==> src/rtl/physics_pkg.sv <==
`default_nettype none
// +--------------------------------------------------------------------------+
// | Module   : physics_pkg                                                   |
// | Brief    : Shared types and helpers for the player vertical physics.     |
// | Revision : 1.0                                                           |
// +--------------------------------------------------------------------------+
package physics_pkg;

  typedef enum logic [1:0] {
    ST_IDLE = 2'd0,
    ST_RIDE = 2'd1,
    ST_AIR  = 2'd2
  } state_t;

  typedef logic signed [7:0]  vel_t;
  typedef logic signed [10:0] pos_t;

  localparam logic [1:0] c_FRAME_STILL = 2'd0;
  localparam logic [1:0] c_FRAME_RISE  = 2'd1;
  localparam logic [1:0] c_FRAME_FALL  = 2'd2;

  // One guard bit keeps a sum near either rail from wrapping before the clamp.
  function automatic logic [9:0] clamp_pos(input pos_t a, input pos_t b, input pos_t floor_pos);
    logic signed [11:0] sum;
    sum = $signed({a[10], a}) + $signed({b[10], b});
    if (sum < $signed({floor_pos[10], floor_pos}))
      clamp_pos = floor_pos[9:0];
    else if (sum > 12'sd1023)
      clamp_pos = 10'd1023;
    else
      clamp_pos = sum[9:0];
  endfunction

endpackage
`default_nettype wire

==> src/rtl/player_physics_edge_rise.sv <==
`default_nettype none
// +--------------------------------------------------------------------------+
// | Module   : edge_rise                                                     |
// | Brief    : Registered one-cycle pulse on a rising edge of a level input. |
// | Revision : 1.0                                                           |
// +--------------------------------------------------------------------------+
module edge_rise (
  input  logic clock,
  input  logic reset_n,
  input  logic level,
  output logic pulse
);

  logic r_sync;
  logic r_prev;
  logic r_pulse;

  always_ff @(posedge clock or negedge reset_n) begin
    if (!reset_n) begin
      r_sync  <= 1'b0;
      r_prev  <= 1'b0;
      r_pulse <= 1'b0;
    end else begin
      r_sync  <= level;
      r_prev  <= r_sync;
      r_pulse <= r_sync & ~r_prev;
    end
  end

  assign pulse = r_pulse;

endmodule
`default_nettype wire

==> src/rtl/player_physics.sv <==
`default_nettype none
// +--------------------------------------------------------------------------+
// | Module   : player_physics                                                |
// | Brief    : Per-frame surfer vertical motion (ride / jump / gravity).     |
// |            Define WAVE_LAUNCH_EN to let steep wave rises launch player.  |
// | Revision : 1.0                                                           |
// +--------------------------------------------------------------------------+
module player_physics #(
  parameter int CHAR_HEIGHT   = 20,
  parameter int REST_VPOS     = 300,
  parameter int TOP_LIMIT     = 40,
  parameter int GRAVITY       = 1,
  parameter int JUMP_VEL      = 12,
  parameter int MAX_FALL      = 15,
  parameter int MAX_STEP      = 4,
  parameter int LAUNCH_THRESH = 6
) (
  input  logic       clock,
  input  logic       reset_n,
  input  logic       vsync,
  input  logic [9:0] wave_height,
  input  logic       wave_ready,
  input  logic       jump,
  input  logic       playing,
  output logic [9:0] p_vpos,
  output logic [1:0] char_frame,
  output logic       airborne
);
  import physics_pkg::*;

  localparam pos_t       c_TOP      = pos_t'(TOP_LIMIT);
  localparam pos_t       c_JUMP     = pos_t'(JUMP_VEL);
  localparam pos_t       c_GRAV     = pos_t'(GRAVITY);
  localparam pos_t       c_MAX_FALL = pos_t'(MAX_FALL);
  localparam pos_t       c_MAX_STEP = pos_t'(MAX_STEP);
  localparam pos_t       c_LAUNCH   = pos_t'(LAUNCH_THRESH);
  localparam logic [9:0] c_REST     = 10'(REST_VPOS);
  localparam logic [9:0] c_CHAR     = 10'(CHAR_HEIGHT);
  localparam logic [9:0] c_TOP10    = 10'(TOP_LIMIT);
`ifdef WAVE_LAUNCH_EN
  localparam logic       c_LAUNCH_EN = 1'b1;
`else
  localparam logic       c_LAUNCH_EN = 1'b0;
`endif

  logic       w_tick;
  logic       w_jump_edge;
  state_t     r_state, w_state_nxt;
  vel_t       r_vel, w_vel_nxt;
  logic [9:0] r_pos, w_pos_nxt;
  logic [1:0] r_frame, w_frame_nxt;
  logic [9:0] r_surface;
  logic       r_jump_pend;

  edge_rise u_vsync_edge (.clock(clock), .reset_n(reset_n), .level(vsync), .pulse(w_tick));
  edge_rise u_jump_edge  (.clock(clock), .reset_n(reset_n), .level(jump),  .pulse(w_jump_edge));

  // A jump edge landing on a tick survives that tick's clear.
  always_ff @(posedge clock or negedge reset_n) begin
    if (!reset_n) begin
      r_surface   <= c_REST;
      r_jump_pend <= 1'b0;
    end else begin
      if (wave_ready)
        r_surface <= (wave_height < c_CHAR + c_TOP10) ? c_TOP10 : wave_height - c_CHAR;
      if (w_jump_edge)
        r_jump_pend <= 1'b1;
      else if (w_tick)
        r_jump_pend <= 1'b0;
    end
  end

  pos_t               w_p, w_s, w_rise, w_drop, w_half, w_vel_air;
  logic signed [11:0] w_n;
  logic               w_launch;
  vel_t               w_launch_vel;

  assign w_p          = pos_t'({1'b0, r_pos});
  assign w_s          = pos_t'({1'b0, r_surface});
  assign w_rise       = w_p - w_s;
  assign w_drop       = w_s - w_p;
  assign w_half       = w_rise >>> 1;
  assign w_launch     = c_LAUNCH_EN && (w_rise > c_LAUNCH);
  assign w_launch_vel = (w_half > 11'sd127) ? -8'sd127 : -vel_t'(w_half);
  assign w_vel_air    = (pos_t'(r_vel) + c_GRAV > c_MAX_FALL) ? c_MAX_FALL : pos_t'(r_vel) + c_GRAV;
  assign w_n          = $signed({w_p[10], w_p}) + $signed({w_vel_air[10], w_vel_air});

  always_comb begin
    w_state_nxt = r_state;
    w_vel_nxt   = r_vel;
    w_pos_nxt   = r_pos;
    if (!playing) begin
      w_state_nxt = ST_IDLE;
      w_vel_nxt   = '0;
      w_pos_nxt   = c_REST;
    end else if (w_tick) begin
      case (r_state)
        ST_IDLE: begin
          w_state_nxt = ST_RIDE;
          w_vel_nxt   = '0;
          w_pos_nxt   = r_surface;
        end
        ST_RIDE: begin
          if (r_jump_pend) begin
            w_state_nxt = ST_AIR;
            w_vel_nxt   = -vel_t'(c_JUMP);
            w_pos_nxt   = clamp_pos(w_p, -c_JUMP, c_TOP);
          end else if (w_rise > 0) begin
            w_pos_nxt = r_surface;
            if (w_launch) begin
              w_state_nxt = ST_AIR;
              w_vel_nxt   = w_launch_vel;
            end
          end else if (w_drop > c_MAX_STEP) begin
            w_state_nxt = ST_AIR;
            w_vel_nxt   = '0;
          end else begin
            w_pos_nxt = r_surface;
          end
        end
        ST_AIR: begin
          if ((w_vel_air > 0) && (w_n >= $signed({w_s[10], w_s}))) begin
            w_state_nxt = ST_RIDE;
            w_vel_nxt   = '0;
            w_pos_nxt   = r_surface;
          end else begin
            w_pos_nxt = clamp_pos(w_p, w_vel_air, c_TOP);
            w_vel_nxt = (w_n < $signed({c_TOP[10], c_TOP})) ? '0 : vel_t'(w_vel_air);
          end
        end
        default: begin
          w_state_nxt = ST_IDLE;
          w_vel_nxt   = '0;
          w_pos_nxt   = c_REST;
        end
      endcase
    end
    w_frame_nxt = (w_state_nxt != ST_AIR) ? c_FRAME_STILL :
                  (w_vel_nxt < 0)         ? c_FRAME_RISE  : c_FRAME_FALL;
  end

  always_ff @(posedge clock or negedge reset_n) begin
    if (!reset_n) begin
      r_state <= ST_IDLE;
      r_vel   <= '0;
      r_pos   <= c_REST;
      r_frame <= c_FRAME_STILL;
    end else begin
      r_state <= w_state_nxt;
      r_vel   <= w_vel_nxt;
      r_pos   <= w_pos_nxt;
      r_frame <= w_frame_nxt;
    end
  end

  assign p_vpos     = r_pos;
  assign char_frame = r_frame;
  assign airborne   = (r_state == ST_AIR);

endmodule
`default_nettype wire

==> config.mk <==
export PLATFORM = ihp-sg13g2
export DESIGN_NAME = player_physics
export DESIGN_NICKNAME = d
export VERILOG_FILES = /design/src/rtl/physics_pkg.sv /design/src/rtl/player_physics_edge_rise.sv /design/src/rtl/player_physics.sv
export SDC_FILE = /design/constraint.sdc
export NUM_CORES = 1
export LEC_CHECK = 0
export ABC_CLOCK_PERIOD_IN_PS = 2600
export BUFFER_PORTS_ARGS = -buffer_cell sg13g2_buf_2
export CAP_MARGIN = 20
export CELL_PAD_IN_SITES_DETAIL_PLACEMENT = 0
export CELL_PAD_IN_SITES_GLOBAL_PLACEMENT = 1
export CORE_UTILIZATION = 40
export DETAILED_ROUTE_END_ITERATION = 10
export GPL_TIMING_DRIVEN = 0
export PLACE_DENSITY = 0.79
export SLEW_MARGIN = 20
export SYNTH_ARGS = -nofsm -noshare
export SYNTH_HDL_FRONTEND = slang
export SYNTH_SLANG_ARGS = --single-unit
==> constraint.sdc <==
create_clock -name clock -period 2.6 [get_ports clock]
set_clock_uncertainty 0.1 [all_clocks]
set_input_delay 0.65 -clock clock [delete_from_list [all_inputs] [get_ports clock]]
set_output_delay 0.65 -clock clock [all_outputs]
set_load 0.02 [all_outputs]
=== After elaboration in Yosys (flattened, before gate mapping) ===
Cells that the tools add are included.

* Register bits: 39
* Input port bits: 16
* Output and inout port bits: 13
* Word-level logic and storage cells: 74

* $add $sub $neg: 6
* $lt $le $gt $ge: 11
* Equal/unequal tests: 5
* Muxes and demuxes: 32
* Bitwise gates (word level): 4
* Reductions and logical operators: 4

{| class="wikitable"
|+ Operators with widths
! cell !! number
|-
| two-way mux 10 bit || 11
|-
| two-way mux 8 bit || 7
|-
| case mux 10 bit (3 select lines) || 1
|-
| > comparator 12 x 11 -> 1 bit, second input constant || 2
|-
| < comparator 12 x 7 -> 1 bit, second input constant || 2
|-
| > comparator 11 x 1 -> 1 bit, second input constant || 2
|-
| subtractor 10 x 10 -> 11 bit || 2
|-
| two-way mux 2 bit || 8
|-
| case mux 8 bit (2 select lines) || 1
|-
| adder 11 x 11 -> 12 bit || 1
|-
| adder 11 x 5 -> 12 bit, second input constant || 1
|-
| greater-or-equal comparator 12 x 11 -> 1 bit || 1
|-
| > comparator 11 x 4 -> 1 bit, second input constant || 1
|-
| > comparator 11 x 5 -> 1 bit, second input constant || 1
|-
| two-way mux 11 bit || 1
|-
| < comparator 10 x 6 -> 1 bit, second input constant || 1
|-
| subtractor 10 x 5 -> 10 bit, second input constant || 1
|-
| adder 8 x 2 -> 9 bit, second input constant || 1
|-
| < comparator 8 x 1 -> 1 bit, second input constant || 1
|-
| case mux 2 bit (3 select lines) || 1
|-
| inequality test 5 bit, second input constant || 1
|-
| bitwise AND 1 bit || 2
|-
| equality test 2 x 1 -> 1 bit, second input constant || 1
|-
| equality test 2 bit, second input constant || 1
|-
| 8 further kinds || 10
|}

=== Depth between registers and ports, before layout ===
Gate-level depths: netlist of the first run.

* Depth after elaboration: 13
* Gate-level depth with buffers: 17
* Depth with buffers taken out: 12

=== By module ===
A second synthesis of the first run with hierarchy kept.

* Cell total of the unflattened synthesis: 705
* Area, all modules: 8429.3 um2

{| class="wikitable"
|+ By module, submodules not included
! module !! instances !! cells an instance !! area an instance (um2) !! sequential area each (um2)
|-
| player_physics || 1 || 697 || 8110.0 || 1616.6
|-
| edge_rise || 2 || 4 || 159.7 || 147.0
|}

=== Worst setup path before layout of the first run ===
OpenSTA, ideal clock, no wires.

* Path type: register to register
* From: register r_pos[1] (netlist: p_vpos[1])
* To: register r_pos[5] (netlist: p_vpos[5])
* Library setup time: 0.138 ns
* Arrival time: 2.112 ns
* Required time: 2.362 ns
* Slack: 0.249 ns
* Stages on the path, launching flop included: 17
* Path buffers: 4
* Period minus slack after synthesis: 2.351 ns
* Path through: dfrbpq_1 buf_4 inv_1 a221oi_1 a21oi_1 a221oi_1 buf_2 a221oi_1 a221oi_1 buf_1 o21ai_1 a221oi_1 nand2_1 o21ai_1 buf_4 mux2_1 a221oi_1

* Word-level cells in the longest chain between the ends: 8
* Elaborated cells on any way between the ends: 24
* Classes of those cells: add/sub: 4; order compare: 7; eq/ne: 1; mux: 10; reduce/logical: 2

{| class="wikitable"
|+ Ends and longest elaborated chain
! element !! RTL line !! source
|-
| start: declaration || player_physics.sv:50 || <nowiki>logic [9:0] r_pos, w_pos_nxt;</nowiki>
|-
| start signal: assignment || player_physics.sv:146 || <nowiki>r_pos <= c_REST;</nowiki>
|-
| start signal: assignment || player_physics.sv:151 || <nowiki>r_pos <= w_pos_nxt;</nowiki>
|-
| adder 11 x 11 -> 12 bit / adder 11 x 5 -> 12 bit (equally long branches) || physics_pkg.sv:25, player_physics.sv:86 ||
|-
| > comparator 12 x 11 -> 1 bit || physics_pkg.sv:28 || <nowiki>else if (sum > 12'sd1023)</nowiki>
|-
| two-way mux 10 bit || physics_pkg.sv:28 ||
|-
| two-way mux 10 bit || physics_pkg.sv:26 || <nowiki>if (sum < $signed({floor_pos[10], floor_pos}))</nowiki>
|-
| two-way mux 10 bit, on equally long branches || player_physics.sv:122, player_physics.sv:104 ||
|-
| case mux 10 bit (3 select lines) || player_physics.sv:97 || <nowiki>case (r_state)</nowiki>
|-
| two-way mux 10 bit || player_physics.sv:96 || <nowiki>end else if (w_tick) begin</nowiki>
|-
| two-way mux 10 bit || player_physics.sv:92 || <nowiki>if (!playing) begin</nowiki>
|}

Several ways; a longest one is shown, not always the timed one. The select of a mux whose other input is x is not followed.
A chain may end at the register's enable or synchronous reset.

=== Worst setup path in the final report of the first run ===
* From: register r_vel[0]
* To: register r_pos[9] (netlist: p_vpos[9])

* Word-level cells in the longest chain between the ends: 11
* Elaborated cells on any way between the ends: 15
* Classes of those cells: add/sub: 2; order compare: 5; mux: 7; reduce/logical: 1

{| class="wikitable"
|+ Ends and longest elaborated chain
! element !! RTL line !! source
|-
| start: declaration || player_physics.sv:49 || <nowiki>vel_t r_vel, w_vel_nxt;</nowiki>
|-
| start signal: assignment || player_physics.sv:150 || <nowiki>r_vel <= w_vel_nxt;</nowiki>
|-
| adder 8 x 2 -> 9 bit (*) || player_physics.sv:85 || <nowiki>assign w_vel_air = (pos_t'(r_vel) + c_GRAV > c_MAX_FALL) ? c_MAX_FALL : pos_t'(r_vel) + c_GRAV;</nowiki>
|-
| > comparator 11 x 5 -> 1 bit || player_physics.sv:85 ||
|-
| two-way mux 11 bit (*) || player_physics.sv:85 ||
|-
| adder 11 x 11 -> 12 bit || physics_pkg.sv:25, player_physics.sv:86 ||
|-
| > comparator 12 x 11 -> 1 bit || physics_pkg.sv:28 ||
|-
| two-way mux 10 bit || physics_pkg.sv:28 ||
|-
| two-way mux 10 bit || physics_pkg.sv:26 ||
|-
| two-way mux 10 bit (*) || player_physics.sv:122 || <nowiki>if ((w_vel_air > 0) && (w_n >= $signed({w_s[10], w_s}))) begin</nowiki>
|-
| case mux 10 bit (3 select lines) (*) || player_physics.sv:97 ||
|-
| two-way mux 10 bit (*) || player_physics.sv:96 ||
|-
| two-way mux 10 bit (*) || player_physics.sv:92 ||
|}

Every way passes the cells marked *; elsewhere a longest branch is shown, timed or not. The select of a mux whose other input is x is not followed.

==> impl_results.md, run 1 <==
- Status: complete, but fails checks
- Failing checks: negative setup slack
- Worst setup path class: reg -> reg
- Clk root buf: buf_8
- # DRC: 0
- CTS Buffer Depth: 2
- Post-DP HPWL: 18700 um
- Hold Path Cell Cnt: 0
- Tap cell count: 0
- Warnings from Yosys: 1
- Hold Path End: u_vsync_edge.r_prev
- Worst Hold Class: reg -> reg
- RSZ-0062 raised after global routing: true
- TritonCTS Sinks: 39
- Worst r2r src: r_vel[0]
- Num CTS Buffers: 9
- Vias in the first global route: 5530
- Wire per inst: 29.2 um
- Tot Pwr: 2.12 mW
- Primary FF master, synth: dfrbpq_1
- Vias: 5889
- I/O Buffers: 28
- Inserted Diodes: 0
- Clock slew at reported path FFs: 0.03 ns
- Vias per cell: 7.07
- Initial antenna violation count: 0
- CP Capture Type: flop
- CP peak stage delay: 0.22 ns
- Peak supply drop: 3.44 mV
- Clock Latency Late Sink: 0.18 ns
- Routed wire length: 24300 um
- Final setup violation count: 19
- Hold Crit Start: u_vsync_edge.r_sync
- Netlist cell types: 30
- Worst slew pin tran: 0.425 ns
- Row count: 37
- Remaining global-route overflow: 0
- # IOs: 29
- Max-fanout violation count: 0
- GR Util All Layers: 10.2%
- Initial Utilization: 41.2%
- Width of the die: 179 um
- Core box area: 20000 um^2
- Setup TNS Final: -3.51 ns
- Pwr dens: 214 nW/um^2
- Die Y-Extent: 179 um
- Antenna-violating nets left: 0
- Slew HR: 83.1%
- Worst reg-to-reg path cell count: 19
- Final setup margin: -0.309 ns
- WP buf/inv: 7
- Worst path depth: 19
- Max cap viols: 0
- Syn Nets: 705
- Seq/Total Area, Yosys: 23.2%
- Internal reg-to-reg setup slack: -0.31 ns
- Synth Register Bits: 39
- Critical Path Slowest Stage Cell: a221oi_1
- Die area: 31900 um^2
- CP Cell Sequence: buf_8 -> buf_4 -> o21ai_1 -> a221oi_1 -> a21oi_2 -> a221oi_1 -> buf_2 -> a221oi_1 -> a221oi_1 -> buf_2 -> o21ai_1 -> a221oi_1 -> nand2_1 -> o21ai_1 -> buf_4 -> buf_16 -> buf_1 -> mux2_1 -> o21ai_1
- Worst path required time: 2.53 ns
- Fillers: 1240
- DRT Pass-1 Iters: 5
- Fraction of layout cells with a size suffix above 1: 14.3%
- Max Slew Vio Count: 0
- Delay-heaviest family, CP: compound AO/OA/AOI/OAI gates
- Cts hold-fix bufs: 0
- First-pass GRT wire length: 37200 um
- Pleak: 682 nW
- Sequential cell area: 1920 um^2
- CTS tree: built
- Largest net degree at the start of global routing: 9
- Critical path fanouts, max: 6
- Peak Freq: 0.344 GHz
- NumNets Final: 850
- H-Tree Level Count: 3
- Most frequent cell on the critical path: a221oi_1
- Post-Synthesis Cells: 689
- Final hold violations: 0
- Most frequent cells in the layout: buf_1, o21ai_1, nand2_1
- Commonest non-fill, non-tap cell in the layout: buf_1
- RR Endpoint: p_vpos[9]
- Tcrit/Tclk final: 112%
- Startpoint types: flop
- Syn avg cell area: 12.0 um^2
- Drt initial violations: 557
- Crit path time final: 2.91 ns
- Placer Congestion: 0.536
- Mapped Area: 8240 um^2
- Critical Path AT: 2.84 ns
- Area of the multi-input gates: 5660 um^2
- Area Growth Syn to Fin: 20.3%
routing by layer:
metal   GRT usage (%)  share of wire (%)  vias to the layer above  wire length, um
Metal1              -                  -                     2781                -
Metal2           24.6                 46                     2716            11200
Metal3           16.2                 43                      374            10500
Metal4          0.908                 10                       18             2460
Metal5              0               0.75                        -              182
sequential cells by signal, summed over array words and instances (netlist names), 2 cells and up:
| signal | cells |
|---|---|
| p_vpos | 10 |
| r_vel | 8 |
| r_surface | 10 |
| r_state | 2 |
| char_frame | 2 |
how the worst max path moves through the flow:
stage                     startpoint        end
after floorplan            p_vpos[1]  p_vpos[5]
after global routing        r_vel[3]  p_vpos[9]
after CTS                   r_vel[0]  p_vpos[5]
after detailed placement    r_vel[0]  p_vpos[5]
final                       r_vel[0]  p_vpos[9]
after global placement      r_vel[7]  p_vpos[5]
Yosys cell counts (all sizes together) (15+ instances only):
cell type | number | share of area, %
dfrbpq | 39 | 23
nand2b | 23 | 2.5
buf | 55 | 6.6
and2 | 20 | 2.2
a21oi | 57 | 6.6
nor2b | 17 | 1.9
nand3 | 38 | 4.2
inv | 39 | 2.6
or2 | 15 | 1.7
o21ai | 74 | 8.1
nand2 | 66 | 5.8
nand4 | 17 | 2.2
a21o | 25 | 3.9
nor2 | 61 | 5.4
xnor2 | 19 | 3.3
a22oi | 28 | 3.7
a221oi | 32 | 5.6
layout make-up:
| cell class | count | share of cell area, % |
|---|---|---|
| Clock buffer | 9 | 2.14 |
| Timing Repair Buffer | 138 | 14.1 |
| Inverter | 39 | 2.18 |
| Sequential cell | 39 | 19.3 |
| Buffer | 51 | 5.16 |
| Multi-Input combinational cell | 556 | 57.1 |
| Clock inverter | 1 | 0.0549 |
what timing repair did:
item	CTS	global route
resized for setup	57	29
pin swaps	35	28
gates cloned	0	0
setup endpoints to repair	22	22
setup buffers	47	19
cell families after synthesis:
logic type             count (synthesis)  synth area share [%]
flip-flops                            39                  23.2
multiplexers                          14                  3.08
AO/OA/AOI/OAI                        216                  27.9
XOR/XNOR                              25                  4.40
AND/OR/NAND/NOR                      301                  32.2
buffers and inverters                 94                  9.20
report_power, final:
part           internal [mW]  switching (mW)  total (mW)
logic                  0.353           0.454       0.808
registers              0.856          0.0182       0.874
clock network          0.256           0.186       0.442
through the flow:
step | cell area [um^2] | setup slack [ns] | hold WS (ns) | utilization, % | cells
2_1_floorplan | 8240 | 0.249 | 0.0911 | - | 689
3_3_place_gp | 8500 | -0.176 | 0.0953 | 42.5 | 717
3_5_place_dp | 8830 | -0.709 | 0.0965 | 44.1 | 763
4_1_cts | 9590 | -0.142 | 0.111 | 47.9 | 817
5_1_grt | 9910 | -0.485 | 0.114 | 49.6 | 833
6_report | 9910 | -0.309 | 0.111 | 49.6 | 833
No activity file was read; power rests on OpenSTA's default activity.
==> inputs of run 2 (changes only) <==
- ABC_AREA: default -> 1
- PLACE_DENSITY: 0.79 -> 0.81
==> run 2 against run 1 <==
Net effect: the flow still finishes with violations (negative setup slack); sequential power increased by 1%; synthesized cell count decreased by 20%; cell count decreased by 21%; sequential share of layout area increased by 6.7 points; register-to-register slack got worse by 0.11 ns; first-iteration DRC count decreased by 56%; critical path type unchanged.
==> impl_results.md, run 2 <==
- Final hold violations: 0 (unchanged)
- Syn Nets: 568 (-19%)
- Peak supply drop: 2.46 mV (-29%)
- Largest cells by area after synthesis: dfrbpq_1, nand2_1, nor2_1, inv_1, nand3_1
- XOR/XNOR Fraction of Synth Area: 6.90% (+2.5 points)
- Largest family of logic cells by synthesized area: simple AND/OR/NAND/NOR gates
- DRT Pass-1 Iters: 4 (-1)
- Initial Utilization: 41.6% (+0.43 points)
- Peak Freq: 0.331 GHz (-3.8%)
- Primary FF master, synth: dfrbpq_1
- CP peak stage delay: 0.21 ns (about the same)
- Netlist cell types: 29 (-3.3%)
- Max-fanout violation count: 0 (unchanged)
- Warnings from Yosys: 1 (unchanged)
- Critical path fanouts, max: 7 (+1)
- Hold Path Cell Cnt: 0 (unchanged)
- WP buf/inv: 1 (-6)
- Wire per inst: 23.1 um (-21%)
- CTS Buffer Depth: 2 (unchanged)
- Vias: 3910 (-34%)
- Antenna-violating nets left: 0 (unchanged)
- Commonest non-fill, non-tap cell in the layout: nand2_1
- Placer Congestion: 0.514 (-4.3%)
- Area fraction in compound gates after synthesis: 13.7% (-14 points)
- RR Endpoint: p_vpos[1]
- Most frequent cell on the critical path: nand2_2
- Area of the multi-input gates: 3900 um^2 (-31%)
- Critical Path Slowest Stage Cell: xor2_1
- Width of the die: 161 um (-10%)
- Final core occ: 48.7% (-0.85 points)
- Max Slew Vio Count: 0 (unchanged)
- Worst Hold Class: reg -> reg
- Seq/Total Area, Yosys: 30.3% (+7.1 points)
- Worst reg-to-reg path cell count: 31 (+12)
- Worst setup path class: reg -> reg
- Crit path time final: 3.02 ns (+0.114 ns)
- Pwr dens: 251 nW/um^2 (+17%)
- Worst path required time: 2.62 ns (+0.09 ns)
- I/O Buffers: 28 (unchanged)
- Vias in the first global route: 3856 (-30%)
- Clock slew at reported path FFs: 0.04 ns (about the same)
- Die area: 25800 um^2 (-19%)
- Post-synth top cells: nand2_1, inv_1, nor2_1, nand3_1
- Syn avg cell area: 11.4 um^2 (-4.5%)
- Most frequent cells in the layout: nand2_1, inv_1, buf_1
- Clock Latency Late Sink: 0.23 ns (+0.05 ns)
- Hold Crit Start: u_jump_edge.r_sync
- Remaining global-route overflow: 0 (unchanged)
- Tap cell count: 0 (unchanged)
- Startpoint types: flop
- Mapped Area: 6310 um^2 (-23%)
- Core box area: 15200 um^2 (-24%)
- Pleak: 510 nW (-25%)
- Final setup margin: -0.423 ns (-0.114 ns)
- Drt initial violations: 244 (-56%)
- Area Growth Syn to Fin: 17.0%
- Sequential cell area: 1920 um^2 (about the same)
- NumNets Final: 675 (-21%)
- WHS: 0.108 ns (-0.00254 ns)
- Status: complete, but fails checks
- First-pass GRT wire length: 24100 um (-35%)
- Clk root buf: buf_4
- Most area-hungry cell type in the Yosys netlist: dfrbpq_1
- Routed wire length: 15200 um (-38%)
- CTS tree: built
- Post-DP HPWL: 11400 um (-39%)
- Synth Register Bits: 39 (unchanged)
- Failing checks: negative setup slack
- H-Tree Level Count: 3 (unchanged)
- Simple-gate area share of the yosys netlist: 39.6% (+7.4 points)
- Die Y-Extent: 161 um (-10%)
- Post-Synthesis Cells: 552 (-20%)
- Num CTS Buffers: 9 (unchanged)
- Initial antenna violation count: 0 (unchanged)
- CP Capture Type: flop
- Row count: 32 (-14%)
- # DRC: 0 (unchanged)
- Hold Path End: u_jump_edge.r_prev
- Worst slew pin tran: 0.382 ns (-0.0434 ns)
- Post-synthesis mux area share: 0% (-3.1 points)
- GR Util All Layers: 8.07% (-2.1 points)
- Tot Pwr: 1.85 mW (-13%)
- Delay-heaviest family, CP: simple AND/OR/NAND/NOR gates
- RSZ-0062 raised after global routing: true
- Vias per cell: 5.94 (-16%)
- Fraction of layout cells with a size suffix above 1: 18.2% (+4.0 points)
- Internal reg-to-reg setup slack: -0.42 ns (-0.11 ns)
- Yosys top cell area share: 30.3% (+7.1 points)
- Tcrit/Tclk final: 116% (+4.4 points)
- TritonCTS Sinks: 39 (unchanged)
- Critical Path AT: 3.04 ns (+0.20 ns)
- Inserted Diodes: 0 (unchanged)
- Fillers: 979 (-21%)
- Largest net degree at the start of global routing: 9 (unchanged)
- Worst Setup SP: r_vel[0]
- Final setup violation count: 22 (+3)
- Worst r2r src: r_vel[0]
- Most frequent cell after synthesis: nand2_1
- # IOs: 29 (unchanged)
- Max cap viols: 0 (unchanged)
- Slew HR: 84.8% (+1.7 points)
- Setup TNS Final: -7.38 ns (-3.87 ns)
[run 2: cell type report]
type	instances	share of cell area, %
clock buffer	9	1.77
clock inverter	1	0.0737
buffer	13	1.55
inverter	80	6.00
sequential	39	26.0
multi-input combinational	418	52.8
timing repair buffer	98	11.8
[run 2: report_power, final]
part,switching [mW],internal (mW)
registers,0.0259,0.860
logic,0.406,0.288
clock network,0.142,0.128
[run 2: cells by family after synthesis]
group | count (synthesis)
and+or+nand+nor | 303
buffers and inverters | 95
AOI/OAI and AO/OA | 85
DFF | 39
xor gates and xnor gates | 30
[run 2: layer usage]
layer	track usage [%]	routed length [um]	share of wire, %	up-vias
Metal4	0.333	1100	7.2	0
Metal5	0	0	0	-
Metal1	-	-	-	2011
Metal3	12.6	6430	42	167
Metal2	20.3	7650	50	1732
[run 2: worst max-delay path by stage]
stage,cells past startpoint,end
global placement,30,p_vpos[0]
CTS,33,p_vpos[0]
finish,31,p_vpos[1]
global route,30,p_vpos[9]
detailed placement,30,p_vpos[1]
floorplan,32,p_vpos[0]
[run 2: repair_timing]
action                                 in CTS  in global routing
hold buffers                                0                  0
resized for setup                          25                 22
setup endpoints to repair                  22                 22
endpoints found under the hold margin       0                  0
gates cloned                                0                  0
pin swaps                                  25                 23
setup buffers                              46                 19
[run 2: per-stage QoR]
| stage | std cells | setup slack, ns | area [um^2] |
|---|---|---|---|
| CTS | 643 | -0.350 | 7210 |
| global placement | 580 | -0.495 | 6570 |
| floorplan | 552 | -0.0152 | 6310 |
| detailed placement | 589 | -0.748 | 6630 |
| finish | 658 | -0.423 | 7380 |
| global route | 658 | -0.672 | 7380 |
==> inputs of run 3 (changes only) <==
- ABC_CLOCK_PERIOD_IN_PS: 2600 -> 3120
- CAP_MARGIN: 20 -> default
- clock period: 2.6 -> 3.12 ns (I/O delays scaled with it)
==> run 3 against run 2 <==
Net effect: the run now ends clean; critical path depth increased by 1; sequential share of layout area is 0.64 points higher; combinational power down 21%; clock power down 17%; critical endpoint is now char_frame[0]; highest routed layer is now Metal5.
==> impl_results.md, run 3 (synthesis gave the netlist of run 2 again) <==
- Worst Setup SP: r_vel[3]
- Clock Latency Late Sink: 0.23 ns (about the same)
- Final instance count without filler cells: 644 (-2.1%)
- GR Util All Layers: 7.66% (-0.40 points)
- I/O Buffers: 28 (unchanged)
- RSZ-0062 raised after global routing: true
- Crit path time final: 2.97 ns (-0.0489 ns)
- Worst path required time: 3.13 ns (+0.51 ns)
- Final setup violation count: 0 (-100%)
- Pwr dens: 210 nW/um^2 (-16%)
- Worst setup path class: reg -> reg
- Width of the die: 161 um (unchanged)
- H-Tree Level Count: 3 (unchanged)
- Slew HR: 85.8% (+1.0 points)
- Hold Crit Start: u_jump_edge.r_sync
- DRT Pass-1 Iters: 4 (unchanged)
- Status: finished, final reports clean
- Worst slew pin tran: 0.356 ns (-0.0254 ns)
- Final hold violations: 0 (unchanged)
- Gr busiest metal: Metal2
- Most frequent cell on the critical path: nand2_2
- Fraction of layout cells with a size suffix above 1: 16.0% (-2.2 points)
- Clk root buf: buf_4
- CP Capture Type: flop
- Inserted Diodes: 0 (unchanged)
- Core box area: 15200 um^2 (unchanged)
- Die area: 25800 um^2 (unchanged)
- TritonCTS Sinks: 39 (unchanged)
- NumNets Final: 661 (-2.1%)
- Routed wire length: 14700 um (-3.3%)
- Critical Path Slowest Stage Cell: dfrbpq_1
- Vias in the first global route: 3636 (-5.7%)
- CTS tree: built
- Tap cell count: 0 (unchanged)
- Wire per inst: 22.8 um (-1.2%)
- Placed instance count: 589 (unchanged)
- CP peak stage delay: 0.21 ns (about the same)
- Peak supply drop: 2.80 mV (+14%)
- WHS: 0.107 ns (-0.00140 ns)
- Initial Utilization: 41.6% (unchanged)
- Antenna-violating nets left: 0 (unchanged)
- Critical Path AT: 2.98 ns (-0.06 ns)
- Max Slew Vio Count: 0 (unchanged)
- # DRC: 0 (unchanged)
- Most frequent cells in the layout: nand2_1, inv_1, nor2_1
- Row count: 32 (unchanged)
- CTS Buffer Depth: 2 (unchanged)
- Die Y-Extent: 161 um (unchanged)
- Clock slew at reported path FFs: 0.04 ns (about the same)
- First-pass GRT wire length: 23000 um (-4.6%)
- Vias per cell: 5.87 (-1.2%)
- Max-fanout violation count: 0 (unchanged)
- Remaining global-route overflow: 0 (unchanged)
- Commonest non-fill, non-tap cell in the layout: nand2_1
- Worst Hold Class: reg -> reg
- Vias: 3780 (-3.3%)
- GRT Metal4 Usage: 0.263% (-0.070 points)
- Peak Freq: 0.336 GHz (+1.6%)
- Initial antenna violation count: 0 (unchanged)
- Placer Congestion: 0.514 (about the same)
- Startpoint types: flop
- Metal3 Usage GRT: 12.1% (-0.46 points)
- Post-DP HPWL: 11300 um (-0.57%)
- Worst r2r src: r_vel[3]
- Setup TNS Final: 0 ns (+7.38 ns)
- Drt initial violations: 273 (+12%)
- Max cap viols: 0 (unchanged)
- Critical path fanouts, max: 6 (-1)
- Pleak: 519 nW (+1.9%)
- Tcrit/Tclk final: 95.3% (-21 points)
- Largest net degree at the start of global routing: 9 (unchanged)
- Metal2 usage: 19.1% (-1.2 points)
- Area Growth Syn to Fin: 14.0%
- # IOs: 29 (unchanged)
- Num CTS Buffers: 9 (unchanged)
==> run 3: changes by cell type in the layout (fill, tap and decap cells not counted), sizes merged <==
cell	change
buf	-14
==> run 3: layer usage <==
layer	wire length [um]	vias up	share of wire, %
Metal5	24	-	0.16
Metal4	654	4	4.5
Metal3	6400	107	44
Metal2	7600	1689	52
Metal1	-	1980	-
==> run 3: worst paths after layout <==
kind	depth (start not counted)	slack, ns	end
max in group asynchronous	4	1.49	char_frame[1]
max reg2reg	32	0.15	char_frame[0]
max	32	0.15	char_frame[0]
min reg2reg	0	0.11	u_jump_edge.r_prev
min in group asynchronous	2	0.83	r_surface[6]
min	0	0.11	u_jump_edge.r_prev
==> run 3: final cells by class <==
class,instances,area [um^2]
fill,984,7960
multi-input combinational,418,3860
timing repair buffer,84,726
sequential,39,1910
clock inverter,1,5.44
clock buffer,9,131
buffer,13,114
inverter,80,441
==> run 3: metrics by stage <==
step           total power, mW  setup slack, ns  utilization [%]  area [um^2]
6_report                  1.51            0.146             47.4         7190
5_1_grt                   1.60          -0.0663             47.4         7190
4_1_cts                   1.47           0.0277             45.4         6880
3_5_place_dp              1.23           -0.229             43.7         6630
3_3_place_gp              1.22           0.0162             43.3         6560
2_1_floorplan             1.10            0.493                -         6310
==> run 3: report_power, final <==
| group | switching (mW) | total [mW] | internal (mW) |
|---|---|---|---|
| logic | 0.329 | 0.550 | 0.221 |
| registers | 0.0211 | 0.737 | 0.716 |
| clock network | 0.118 | 0.225 | 0.107 |
==> run 3: worst max-delay path: cells and delay by family, from the launching register on <==
kind,cells,cell delay (ns)
DFF,1,0.21
and+or+nand+nor,24,1.60
AOI/OAI and AO/OA,2,0.26
buffers and inverters,5,0.47
xor gates and xnor gates,1,0.20
==> run 3: what timing repair did <==
action | CTS | global route
endpoints found under the setup margin | 17 | 20
pin swaps | 4 | 23
resized for setup | 3 | 22
hold buffers | 0 | 0
setup buffers | 14 | 37
gates cloned | 0 | 0
